## config.mk

```make
export PLATFORM = asap7
export DESIGN_NAME = mem_port_arbiter_flat
export DESIGN_NICKNAME = d
export VERILOG_FILES = /design/src/rtl/mem_port_arbiter_if.sv /design/src/rtl/mem_port_arbiter.sv /design/src/flat_wrapper.sv
export SDC_FILE = /design/constraint.sdc
export NUM_CORES = 1
export LEC_CHECK = 0
export ABC_AREA = 1
export BUFFER_PORTS_ARGS = -buffer_cell BUFx2_ASAP7_75t_R
export CORE_MARGIN = 0.5
export CORE_UTILIZATION = 40
export CORNER = WC
export DETAILED_ROUTE_END_ITERATION = 6
export MAX_ROUTING_LAYER = M5
export PLACE_DENSITY_LB_ADDON = 0.08
export SLEW_MARGIN = 20
export SYNTH_ARGS = -nofsm -noshare
export SYNTH_HDL_FRONTEND = slang
export SYNTH_SLANG_ARGS = --single-unit
```

## constraint.sdc

```tcl
# times in ps, capacitances in fF
create_clock -name clock -period 1007 [get_ports clock]
set_input_delay 201.4 -clock clock [delete_from_list [all_inputs] [get_ports clock]]
set_output_delay 201.4 -clock clock [all_outputs]
set_load 3 [all_outputs]
```

## src/rtl/mem_port_arbiter_if.sv

```systemverilog
// Bundle of the two requester ports (core C, loader L) and the data-RAM port.
// slave is the arbiter's view; master is the view of the requesters and the RAM.
interface mem_port_arbiter_if #(
  parameter int AW = 16,
  parameter int DW = 8
);
  logic          c_req;
  logic          c_we;
  logic [AW-1:0] c_addr;
  logic [DW-1:0] c_wdata;
  logic          c_lock;
  logic          c_gnt;
  logic          c_done;

  logic          l_req;
  logic          l_we;
  logic [AW-1:0] l_addr;
  logic [DW-1:0] l_wdata;
  logic          l_gnt;
  logic          l_done;

  logic [DW-1:0] rdata;
  logic          busy;

  logic          mem_en;
  logic          mem_we;
  logic [AW-1:0] mem_addr;
  logic [DW-1:0] mem_wdata;
  logic [DW-1:0] mem_rdata;

  modport slave (
    input  c_req, c_we, c_addr, c_wdata, c_lock,
    input  l_req, l_we, l_addr, l_wdata,
    input  mem_rdata,
    output c_gnt, c_done, l_gnt, l_done, rdata, busy,
    output mem_en, mem_we, mem_addr, mem_wdata
  );

  modport master (
    output c_req, c_we, c_addr, c_wdata, c_lock,
    output l_req, l_we, l_addr, l_wdata,
    output mem_rdata,
    input  c_gnt, c_done, l_gnt, l_done, rdata, busy,
    input  mem_en, mem_we, mem_addr, mem_wdata
  );
endinterface

```

## src/rtl/mem_port_arbiter.sv

```systemverilog
// Round-robin arbiter sharing the single-port data RAM between the core and the
// image loader, with a core lock and a fixed RAM read latency.
module mem_port_arbiter #(
  parameter int AW      = 16,
  parameter int DW      = 8,
  parameter int MEM_LAT = 1
) (
  input logic           clock,
  input logic           reset_n,
  mem_port_arbiter_if.slave bus
);
  localparam int CW = 3;

  typedef enum logic [1:0] {IDLE, ISSUE, WAIT, RESP} state_t;

  state_t        state, state_d;
  logic [CW-1:0] cnt, cnt_d;
  logic          arb, pick_c, pick_l, elig_l;

  logic          own_l, last_l, we_q;
  logic [AW-1:0] addr_q;
  logic [DW-1:0] wdata_q, rdata_q;
  logic          c_gnt_q, l_gnt_q, c_done_q, l_done_q, busy_q, mem_en_q;
  logic          c_gnt_d, l_gnt_d, c_done_d, l_done_d, busy_d, mem_en_d;

  always_ff @(posedge clock or negedge reset_n) begin
    if (!reset_n) begin
      state <= IDLE;
      cnt   <= '0;
    end else begin
      state <= state_d;
      cnt   <= cnt_d;
    end
  end

  // Winner selection: the lock removes the loader; on a tie the port not served last wins.
  always_comb begin
    arb     = (state == IDLE) || (state == RESP);
    elig_l  = bus.l_req && !bus.c_lock;
    pick_c  = arb && bus.c_req && (!elig_l || last_l);
    pick_l  = arb && elig_l && !pick_c;
    state_d = state;
    cnt_d   = cnt;
    case (state)
      IDLE, RESP: state_d = (pick_c || pick_l) ? ISSUE : IDLE;
      ISSUE: begin
        if (we_q || (MEM_LAT == 1)) begin
          state_d = RESP;
        end else begin
          state_d = WAIT;
          cnt_d   = CW'(MEM_LAT - 1);
        end
      end
      WAIT: begin
        cnt_d = cnt - CW'(1);
        if (cnt == CW'(1)) state_d = RESP;
      end
      default: state_d = IDLE;
    endcase
  end

  always_comb begin
    c_gnt_d  = pick_c;
    l_gnt_d  = pick_l;
    mem_en_d = (state_d == ISSUE);
    busy_d   = (state_d == ISSUE) || (state_d == WAIT);
    c_done_d = (state_d == RESP) && !own_l;
    l_done_d = (state_d == RESP) && own_l;
  end

  always_ff @(posedge clock or negedge reset_n) begin
    if (!reset_n) begin
      c_gnt_q  <= 1'b0;
      l_gnt_q  <= 1'b0;
      c_done_q <= 1'b0;
      l_done_q <= 1'b0;
      busy_q   <= 1'b0;
      mem_en_q <= 1'b0;
      own_l    <= 1'b0;
      last_l   <= 1'b1;
      we_q     <= 1'b0;
      addr_q   <= '0;
      wdata_q  <= '0;
      rdata_q  <= '0;
    end else begin
      c_gnt_q  <= c_gnt_d;
      l_gnt_q  <= l_gnt_d;
      c_done_q <= c_done_d;
      l_done_q <= l_done_d;
      busy_q   <= busy_d;
      mem_en_q <= mem_en_d;
      if (pick_c || pick_l) begin
        own_l   <= pick_l;
        last_l  <= pick_l;
        we_q    <= pick_l ? bus.l_we    : bus.c_we;
        addr_q  <= pick_l ? bus.l_addr  : bus.c_addr;
        wdata_q <= pick_l ? bus.l_wdata : bus.c_wdata;
      end
      // Read data is sampled on the edge into RESP and held until the next read.
      if ((state_d == RESP) && !we_q) rdata_q <= bus.mem_rdata;
    end
  end

  assign bus.c_gnt     = c_gnt_q;
  assign bus.l_gnt     = l_gnt_q;
  assign bus.c_done    = c_done_q;
  assign bus.l_done    = l_done_q;
  assign bus.busy      = busy_q;
  assign bus.mem_en    = mem_en_q;
  assign bus.mem_we    = we_q;
  assign bus.mem_addr  = addr_q;
  assign bus.mem_wdata = wdata_q;
  assign bus.rdata     = rdata_q;
endmodule

```

## src/flat_wrapper.sv

```systemverilog
// flat-port wrapper written by rule: the top's interface ports become plain ports
module mem_port_arbiter_flat 
#(
  parameter int AW      = 16,
  parameter int DW      = 8,
  parameter int MEM_LAT = 1
)
  (clock, reset_n, bus_c_req, bus_c_we, bus_c_addr, bus_c_wdata, bus_c_lock, bus_l_req, bus_l_we, bus_l_addr, bus_l_wdata, bus_mem_rdata, bus_c_gnt, bus_c_done, bus_l_gnt, bus_l_done, bus_rdata, bus_busy, bus_mem_en, bus_mem_we, bus_mem_addr, bus_mem_wdata);
  mem_port_arbiter_if #(.AW(AW), .DW(DW)) bus_i ();
  input logic clock;
  input logic reset_n;
  input wire logic [$bits(bus_i.c_req)-1:0] bus_c_req;
  input wire logic [$bits(bus_i.c_we)-1:0] bus_c_we;
  input wire logic [$bits(bus_i.c_addr)-1:0] bus_c_addr;
  input wire logic [$bits(bus_i.c_wdata)-1:0] bus_c_wdata;
  input wire logic [$bits(bus_i.c_lock)-1:0] bus_c_lock;
  input wire logic [$bits(bus_i.l_req)-1:0] bus_l_req;
  input wire logic [$bits(bus_i.l_we)-1:0] bus_l_we;
  input wire logic [$bits(bus_i.l_addr)-1:0] bus_l_addr;
  input wire logic [$bits(bus_i.l_wdata)-1:0] bus_l_wdata;
  input wire logic [$bits(bus_i.mem_rdata)-1:0] bus_mem_rdata;
  output wire logic [$bits(bus_i.c_gnt)-1:0] bus_c_gnt;
  output wire logic [$bits(bus_i.c_done)-1:0] bus_c_done;
  output wire logic [$bits(bus_i.l_gnt)-1:0] bus_l_gnt;
  output wire logic [$bits(bus_i.l_done)-1:0] bus_l_done;
  output wire logic [$bits(bus_i.rdata)-1:0] bus_rdata;
  output wire logic [$bits(bus_i.busy)-1:0] bus_busy;
  output wire logic [$bits(bus_i.mem_en)-1:0] bus_mem_en;
  output wire logic [$bits(bus_i.mem_we)-1:0] bus_mem_we;
  output wire logic [$bits(bus_i.mem_addr)-1:0] bus_mem_addr;
  output wire logic [$bits(bus_i.mem_wdata)-1:0] bus_mem_wdata;
  assign bus_i.c_req = bus_c_req;
  assign bus_i.c_we = bus_c_we;
  assign bus_i.c_addr = bus_c_addr;
  assign bus_i.c_wdata = bus_c_wdata;
  assign bus_i.c_lock = bus_c_lock;
  assign bus_i.l_req = bus_l_req;
  assign bus_i.l_we = bus_l_we;
  assign bus_i.l_addr = bus_l_addr;
  assign bus_i.l_wdata = bus_l_wdata;
  assign bus_i.mem_rdata = bus_mem_rdata;
  assign bus_c_gnt = bus_i.c_gnt;
  assign bus_c_done = bus_i.c_done;
  assign bus_l_gnt = bus_i.l_gnt;
  assign bus_l_done = bus_i.l_done;
  assign bus_rdata = bus_i.rdata;
  assign bus_busy = bus_i.busy;
  assign bus_mem_en = bus_i.mem_en;
  assign bus_mem_we = bus_i.mem_we;
  assign bus_mem_addr = bus_i.mem_addr;
  assign bus_mem_wdata = bus_i.mem_wdata;
  mem_port_arbiter #(.AW(AW), .DW(DW), .MEM_LAT(MEM_LAT)) u_core (.clock(clock), .reset_n(reset_n), .bus(bus_i));
endmodule
```

==> impl_results.md, run 1 <==
* Max Cap Viol at 0
* Dpl cell area at 50.2 um2
* Non-filler instance count after layout at 533
* Vias per cell at between 5 and 6
* Row count at 36
* Data arrival, critical path at 371 ps
* M2 WL at 289 um
* R2r endpoint: u_core.bus.mem_addr[7]
* DR pass1 iterations at 3
* WL M3 at approximately 340 um
* Endpoint class of the critical path: primary output
* Max Fclk at about 1.7 GHz
* Hold Path Stages at 1
* Seq cells post-synth at 46
* Final core utilization at 52.9%
* Min cycle time layout at 572 ps
* Cells along the critical path: INVx1 -> BUFx2
* Post-route ant nets at 0
* H-tree levels at 2
* Num ports at 102
* Die Height at ~11 um
* R2R Setup Slk at about 470 ps
* Die area at 120 um2
* Core area at between 90 and 100 um2
* Post-CTS sizing at 0
* Routed len/inst at around 1.3 um
* CP delay by family, top: flip-flops
* Fin. max-slew vios at 0
* Total vias in the final route at 2760
* Root Driver: BUFx2
* Placed Instances at 525
* Relative slew slack at 32.2%
* PnR worst setup slack at between 400 and 500 ps
* Number of global-route vias before repair at 2904
* Cell Area, Synth at 39.8 um2
* Starting density of the core at roughly two fifths
* TritonCTS clock tree: built
* CP required at 806 ps
* Clock Sinks at 46
* Critical path class: reg2out
* Critical path buffers and inverters at 2
* Number of CTS-inserted buffers at 5
* Worst Path Max Fanout at 10
* Design Area, Final at a little over 50 um2
* DRC violations left at 0
* # hold bufs at CTS at 0
* Gp weighted congestion at 0.542
* Worst path max stage delay at ~180 ps
* PortBufs at 101
* Leakage at 433 nW
* Hold Path Origin: u_core.own_l
* Part of the cycle the worst path needs at 56.8%
* Register area share after synthesis at 43.8%
* CP max stage cell: DFFASRHQNx1
* Final Total Pwr at between 0.2 and 0.25 mW
* Diodes inserted at 0
* Nets at about 520
* Die X at 11.0 um
* Least-Margin Pin Slew at 217 ps
* RR Startpoint: u_core.state[0]
* Largest net degree at the start of global routing at 26
* Status: finished clean
* Gr usage total at 9.99%
* Setup slack at placement at between 300 and 400 ps
* Clock-pin slew on the worst setup and hold paths at 69 ps
* M4 Routed Length at 48 um
* Unrepaired setup endpoints after global routing: false
* Worst Reg2Reg Path Length in Cells at 6
* Hpwl dp at 538 um
* Setup crit start kind: register
* Synth-to-layout area growth at 27.7%
* Post-synth cell types at 21
* Total setup buffers inserted after CTS at 0
* Maximum vdd drop at 1.32 mV
* First-pass GRT wire length at 1210 um
* Max Root-Sink Buffers at 2
* Avg Synthesized Cell Area at 0.127 um2
* Hold Path Class: reg2reg
* Share of layout cells above drive strength 1 at between 30% and 40%
* Setup-failing EPs final at 0
* Ys Warns at 1
* Post-route setup TNS at 0 ps
* WL final at 712 um
* Final Hold Fails at 0
* Min Hold Slack at 93.7 ps
* Post-Syn Instances at 314
* Setup Skew at just over 10 ps
* WHS Endpoint: u_core.bus.c_done
* Pwr Density at 4750 mW/mm2
* Grt total ovfl at 0
* Worst-skew pair later-pin latency at about 86 ps
* Initial DRC Count at 19
per-layer routing:
| layer | share of wire (%) | vias to the layer above | GRT usage [%] |
|---|---|---|---|
| M7 | 0 | - | - |
| M6 | 0 | 0 | - |
| M5 | 4.9 | 0 | 3.08 |
| M4 | 6.7 | 55 | 2.48 |
| M3 | 47 | 150 | 15.0 |
| M2 | 41 | 1406 | 17.2 |
| M1 | - | 1149 | - |
where the power goes:
group          total, mW  internal, mW  switching, mW
clock             0.0196       0.00527         0.0144
sequential        0.0844        0.0740         0.0103
combinational      0.137        0.0521         0.0849
synth_stat cells:
| cell type | instances | area (um2) |
|---|---|---|
| NAND2x2 | 1 | 0.146 |
| NAND2x1 | 71 | 6.21 |
| AND2x4 | 1 | 0.146 |
| AO21x1 | 2 | 0.175 |
| BUFx6f | 4 | 0.583 |
| NAND3x1 | 9 | 1.44 |
| AND2x2 | 21 | 1.84 |
| NOR2x2 | 1 | 0.146 |
| AOI21x1 | 10 | 1.17 |
| INVx1 | 85 | 3.72 |
| BUFx2 | 6 | 0.437 |
| NOR2x1 | 11 | 0.962 |
| OR2x2 | 2 | 0.175 |
| TIEHIx1 | 1 | 0.0437 |
| DFFASRHQNx1 | 46 | 17.4 |
| BUFx12f | 1 | 0.262 |
| BUFx3 | 1 | 0.0875 |
| AND3x1 | 2 | 0.175 |
| XOR2x2 | 1 | 0.160 |
| OAI21x1 | 37 | 4.32 |
| XNOR2x2 | 1 | 0.160 |
registers in the layout, indices dropped and copies added, names as in the netlist:
signal,count
u_core.bus.busy,1
u_core.bus.l_done,1
u_core.bus.rdata,8
u_core.cnt,3
u_core.bus.mem_en,1
u_core.bus.mem_wdata,8
u_core.last_l,1
u_core.bus.c_done,1
u_core.bus.mem_addr,16
u_core.bus.mem_we,1
u_core.bus.c_gnt,1
u_core.bus.l_gnt,1
u_core.state,2
u_core.own_l,1
worst max path at each step:
stage | to | from | slack, ps | cells past startpoint
3_5_place_dp | u_core.bus.mem_addr[7] | bus_l_req | 366 | 8
6_report | bus_mem_we | u_core.bus.mem_we | 435 | 2
3_3_place_gp | u_core.bus.mem_addr[7] | bus_l_req | 374 | 8
2_1_floorplan | u_core.bus.mem_addr[11] | bus_l_req | 513 | 8
4_1_cts | bus_mem_we | u_core.bus.mem_we | 424 | 2
5_1_grt | bus_mem_we | u_core.bus.mem_we | 409 | 2
cells in the final DEF (no fill, tap or decap):
cell,instances
INVx4,2
XOR2x2,1
BUFx2,111
NAND3x1,9
OR2x2,2
INVx1,85
INVx3,1
OAI21x1,37
TIEHIx1,46
AO21x1,2
XNOR2x2,1
NOR2x2,1
AND3x1,2
AND2x2,21
NAND2x2,1
AND2x4,1
NAND2x1,71
DFFASRHQNx1,46
NOR2x1,11
AOI21x1,10
logic make-up after synthesis:
kind of cell    after synthesis  share of synthesized area, %
simple gates                119                          28.3
other cells                   1                         0.110
flops                        46                          43.8
compound gates               49                          14.2
buf+inv                      97                          12.8
xor+xnor                      2                         0.806
area by class of cell:
cell class                      instances  area, um2
Clock buffer                            5      0.365
Clock inverter                          3      0.248
Fill cell                             607       45.2
Inverter                               85       3.72
Multi-Input combinational cell        170       17.2
Sequential cell                        46       17.4
Tap cell                               72       2.10
Tie cell                               46       2.01
Timing Repair Buffer                  106       7.73
No activity file was read; power rests on OpenSTA's default activity.
==> run 2, diff against run 1 <==
==> constraint.sdc (replaced) <==
# times in ps, capacitances in fF
create_clock -name clock -period 540 [get_ports clock]
set_input_delay 108 -clock clock [delete_from_list [all_inputs] [get_ports clock]]
set_output_delay 108 -clock clock [all_outputs]
set_load 3 [all_outputs]
==> impl_results.md, run 2 (same netlist as run 1, synthesis figures left out) <==
* M2 WL at 288 um (-0.35%)
* Cells along the critical path: AND2x2 -> OAI21x1 -> OAI21x1 -> BUFx6f -> NAND2x1 -> OAI21x1
* WL M3 at 319 um (-5.6%)
* CP delay by family, top: compound AO/OA/AOI/OAI gates
* Die area at 120 um2 (unchanged)
* First-pass GRT wire length at 1210 um (-0.49%)
* Pwr Density at 8850 mW/mm2 (+86%)
* Data arrival, critical path at 572 ps (+201 ps)
* Critical path buffers and inverters at 1 (-1)
* Worst Path Max Fanout at 16 (+6)
* Endpoint class of the critical path: register
* Most used cell, CP: OAI21x1
* Setup Skew at 9.85 ps (-0.369 ps)
* Clock Sinks at 46 (unchanged)
* Setup crit start kind: register
* Max Fclk at 2.05 GHz
* Root Driver: BUFx2
* Placed Instances at 528 (+0.57%)
* # hold bufs at CTS at 0 (unchanged)
* Min cycle time layout at about 500 ps
* Most frequent cells in the layout: BUFx2 (110), INVx1 (85), NAND2x1 (71)
* Routed len/inst at 1.30 um (-2.8%)
* Row count at 36 (unchanged)
* Final core utilization at 53.3% (+0.38 points)
* Nets at 526 (+0.57%)
* Final Hold Fails at 0 (unchanged)
* DR pass1 iterations at 3 (unchanged)
* Post-route ant nets at 0 (unchanged)
* Setup-failing EPs final at 0 (unchanged)
* Non-filler instance count after layout at 536 (+0.56%)
* Setup slack at placement at 59.8 ps (-306 ps)
* Multi-input logic area at 17.2 um2 (unchanged)
* Part of the cycle the worst path needs at around 90%
* Number of CTS-inserted buffers at 5 (unchanged)
* Fin. max-slew vios at 0 (unchanged)
* Sequential Area at 17.4 um2 (unchanged)
* Post-CTS sizing at 0 (unchanged)
* Gr usage total at 9.81% (-0.18 points)
* Status: finished clean
* M4 Routed Length at 52 um (+8.3%)
* Max FFs per register at 16 (unchanged)
* CP required at 624 ps (-182 ps)
* Gp weighted congestion at 0.529 (-2.5%)
* CP max stage cell: DFFASRHQNx1
* Total vias in the final route at 2840 (+2.9%)
* Vias per cell at 5.30 (+2.3%)
* Grt total ovfl at 0 (unchanged)
* WL final at 696 um (-2.2%)
* Core area at 96.1 um2 (unchanged)
* Number of global-route vias before repair at 2916 (+0.41%)
* Critical path class: reg2reg
* Die Height at 11.0 um (unchanged)
* Hold Path Class: in2async
* Leakage at 442 nW (+2.1%)
* Total setup buffers inserted after CTS at 0 (unchanged)
* Most common cell after layout, fill and taps aside: BUFx2
* Final Total Pwr at 0.453 mW (+88%)
* PortBufs at 101 (unchanged)
* Max Root-Sink Buffers at 2 (unchanged)
* Worst path max stage delay at 131 ps (-53 ps)
* Share of layout cells above drive strength 1 at 31.3% (+0.45 points)
* Die X at 11.0 um (unchanged)
* Unrepaired setup endpoints after global routing: false
* Largest net degree at the start of global routing at 35 (+35%)
* Relative slew slack at 29.7% (-2.5 points)
* DRC violations left at 0 (unchanged)
* Num ports at 102 (unchanged)
* Initial DRC Count at 14 (-5)
* Least-Margin Pin Slew at 225 ps (+8.02 ps)
* Post-route setup TNS at 0 ps (unchanged)
* Worst-skew pair later-pin latency at 86 ps (about the same)
* H-tree levels at 2 (unchanged)
* Maximum vdd drop at 2.74 mV (+110%)
* PnR worst setup slack at 51.6 ps (-383 ps)
* Diodes inserted at 0 (unchanged)
* Synth-to-layout area growth at 28.7%
* Hpwl dp at 519 um (-3.5%)
* TritonCTS clock tree: built
* Clock-pin slew on the worst setup and hold paths at 73 ps (+3 ps)
* Max Cap Viol at 0 (unchanged)
* Starting density of the core at 41.4% (unchanged)
* Layout fillers at 583 (-4.0%)
==> run 2: cell types whose count changed in the layout (fill, tap and decap cells not counted), sizes merged <==
cell  before  now
BUF      111  114
==> run 2: power by group <==
part | internal (mW) | switching [mW]
registers | 0.138 | 0.0151
clock network | 0.00985 | 0.0275
logic | 0.0994 | 0.163
total | 0.247 | 0.205
==> run 2: worst paths after layout <==
kind	slack, ps	depth (start not counted)	endpoint	startpoint
max	52	6	u_core.bus.mem_addr[15]	u_core.state[0]
max reg2reg	52	6	u_core.bus.mem_addr[15]	u_core.state[0]
min reg2reg	95	1	u_core.last_l	u_core.last_l
max in group asynchronous	378	2	u_core.bus.mem_wdata[1]	reset_n
min in group clock	32	3	u_core.bus.mem_wdata[2]	bus_c_wdata[2]
min	12	1	u_core.bus.mem_addr[7]	reset_n
==> run 2: final cells by class <==
cell class,count,area share (%)
clock buffers,5,0.712
clock inverters,3,0.484
inverters,85,7.26
multi-input cells,170,33.6
flip-flops and latches,46,34.1
well taps,72,4.10
tie cells,46,3.93
repair buffers,109,15.8
==> run 2: worst register-to-register path: stages, from the launching register on <==
cell and delay, ps:
DFFASRHQNx1 131, AND2x2 51, OAI21x1 66, OAI21x1 115, BUFx6f 75, NAND2x1 33, OAI21x1 16
==> run 2: metrics by stage <==
step / hold WS [ps] / cell area, um2
3_5_place_dp: 97.8 / 50.6
5_1_grt: 10.5 / 51.2
6_report: 11.8 / 51.2
4_1_cts: 12.1 / 51.2
3_3_place_gp: 96.8 / 50.6
2_1_floorplan: 65.2 / 41.8
==> run 2: routing by layer <==
| metal | up-vias | track usage [%] | part of all wire [%] |
|---|---|---|---|
| M1 | 1155 | - | - |
| M2 | 1471 | 18.0 | 41 |
| M6 | 0 | - | 0 |
| M3 | 162 | 14.1 | 46 |
| M4 | 52 | 2.15 | 7.5 |
| M5 | 0 | 3.08 | 5.2 |
| M7 | - | - | 0 |
==> run 3, diff against run 2 <==
--- a/config.mk
+++ b/config.mk
@@ -13,6 +13,7 @@
 export DETAILED_ROUTE_END_ITERATION = 6
 export MAX_ROUTING_LAYER = M5
 export PLACE_DENSITY_LB_ADDON = 0.08
+export RECOVER_POWER = 100
 export SLEW_MARGIN = 20
 export SYNTH_ARGS = -nofsm -noshare
 export SYNTH_HDL_FRONTEND = slang
==> impl_results.md, run 3 (same netlist as run 1, synthesis figures left out) <==
* Gp weighted congestion at 0.529 (unchanged)
* Post-route setup TNS at 0 ps (unchanged)
* Vias per cell at 5.31 (+0.18%)
* Register share of total power at 33.9% (about the same)
* Setup Skew at 9.88 ps (+0.0288 ps)
* Share of layout cells above drive strength 1 at 31.0% (-0.22 points)
* Number of CTS-inserted buffers at 5 (unchanged)
* Cell Int Power at 0.247 mW (-0.12%)
* Diodes inserted at 0 (unchanged)
* Die X at 11.0 um (unchanged)
* PortBufs at 101 (unchanged)
* Maximum vdd drop at 2.74 mV (about the same)
* Most common cell after layout, fill and taps aside: BUFx2
* Part of the cycle the worst path needs at 90.9% (+0.42 points)
* Core area at 96.1 um2 (unchanged)
* Starting density of the core at 41.4% (unchanged)
* Net Sw Frac at 45.3% (-0.059 points)
* Max Root-Sink Buffers at 2 (unchanged)
* Die area at 120 um2 (unchanged)
* Worst-skew pair later-pin latency at 86 ps (about the same)
* Pwr Density at 8860 mW/mm2 (+0.11%)
* Max Fclk at 2.04 GHz (-0.46%)
* Post-route ant nets at 0 (unchanged)
* WL final at 696 um (unchanged)
* Die Height at 11.0 um (unchanged)
* Clock Power Share at 8.3% (about the same)
* Fin. max-slew vios at 0 (unchanged)
* Hpwl dp at 519 um (unchanged)
* DR pass1 iterations at 3 (unchanged)
* Total vias in the final route at 2845 (+0.18%)
* Synth-to-layout area growth at 28.2%
* Row count at 36 (unchanged)
* Data arrival, critical path at 554 ps (-18 ps)
* Logic pwr share at 57.9% (about the same)
* Initial DRC Count at 15 (+1)
* TritonCTS clock tree: built
* Max Cap Viol at 0 (unchanged)
* Setup-failing EPs final at 0 (unchanged)
* Final Hold Fails at 0 (unchanged)
* NetSw at 0.205 mW (-0.36%)
* H-tree levels at 2 (unchanged)
* Max FFs per register at 16 (unchanged)
* R2R Setup Slk at 49 ps (-2 ps)
* Worst Reg2Reg Path Length in Cells at 5 (-1)
* Least-Margin Pin Slew at 229 ps (+4.20 ps)
* Nets at 526 (unchanged)
* PnR worst setup slack at 49.3 ps (-2.26 ps)
* Worst Path Max Fanout at 27 (+11)
* Grt total ovfl at 0 (unchanged)
* Critical path class: reg2reg
* Largest net degree at the start of global routing at 35 (unchanged)
* First-pass GRT wire length at 1210 um (unchanged)
* Routed len/inst at 1.30 um (unchanged)
* Clock-pin slew on the worst setup and hold paths at 70 ps (-2 ps)
* Endpoint class of the critical path: register
* DRC violations left at 0 (unchanged)
* Number of global-route vias before repair at 2916 (unchanged)
* Hold Path Class: in2async
* Total setup buffers inserted after CTS at 0 (unchanged)
* Min cycle time layout at 491 ps (+2.26 ps)
* Setup slack at placement at 59.8 ps (unchanged)
* Leakage at 438 nW (-0.87%)
* Root Driver: BUFx2
* Gr usage total at 9.81% (unchanged)
* Unrepaired setup endpoints after global routing: false
* Num ports at 102 (unchanged)
* CP required at 603 ps (-20 ps)
* Post-CTS sizing at 0 (unchanged)
* Relative slew slack at 28.4% (-1.3 points)
* Status: finished clean
* # hold bufs at CTS at 0 (unchanged)
* Setup crit start kind: register
* Most frequent cells in the layout: BUFx2 (112), INVx1 (85), NAND2x1 (72)
* Clock Sinks at 46 (unchanged)
[run 3: cell count changes in the layout (fill, tap and decap cells not counted)]
cell / delta
BUFx5: -1
BUFx3: -1
AND2x2: +1
NAND2x2: -1
BUFx2: +2
AND2x4: -1
NAND2x1: +1
[run 3: worst max-delay path, cell delays in order (launching register included)]
cell	delay, ps
DFFASRHQNx1	119
AOI21x1	32
BUFx2	106
NAND2x1	131
INVx1	51
AOI21x1	26
[run 3: metal layers]
metal	GRT usage, %	wire length [um]	up-vias
M7	-	0	-
M6	-	0	0
M5	3.08	36	0
M4	2.15	52	52
M3	14.1	318	162
M2	18.0	289	1476
M1	-	-	1155
[run 3: final cells by class]
cell class,instances,area [um2]
Inverter,85,3.72
Fill cell,584,45.0
Timing Repair Buffer,109,8.03
Sequential cell,46,17.4
Clock buffer,5,0.365
Clock inverter,3,0.248
Multi-Input combinational cell,170,17.1
Tie cell,46,2.01
Tap cell,72,2.10
[run 3: worst paths after layout]
kind	start	endpoint
worst max-delay path	u_core.last_l	u_core.last_l
worst min-delay path	reset_n	u_core.bus.mem_addr[7]
worst max register to register	u_core.last_l	u_core.last_l
worst min register to register	u_core.last_l	u_core.last_l
max in group asynchronous	reset_n	u_core.bus.mem_wdata[1]
min in group clock	bus_c_wdata[2]	u_core.bus.mem_wdata[2]
[run 3: power groups by stage]
stage	Clock (mW)	Combinational, mW	Sequential (mW)
floorplan	0	0.212	0.154
global placement	0	0.264	0.156
detailed placement	0	0.265	0.156
CTS	0.0382	0.266	0.154
global route	0.0400	0.278	0.155
finish	0.0374	0.262	0.153
[run 3: stage by stage]
stage	hold slack, ps	cells	power (mW)	cell area [um2]	util (%)
2_1_floorplan	65.2	359	0.366	41.8	-
3_3_place_gp	96.8	528	0.420	50.6	52.7
3_5_place_dp	97.8	528	0.422	50.6	52.7
4_1_cts	12.1	536	0.458	51.2	53.3
5_1_grt	10.3	536	0.474	51.0	53.1
6_report	11.6	536	0.452	51.0	53.1
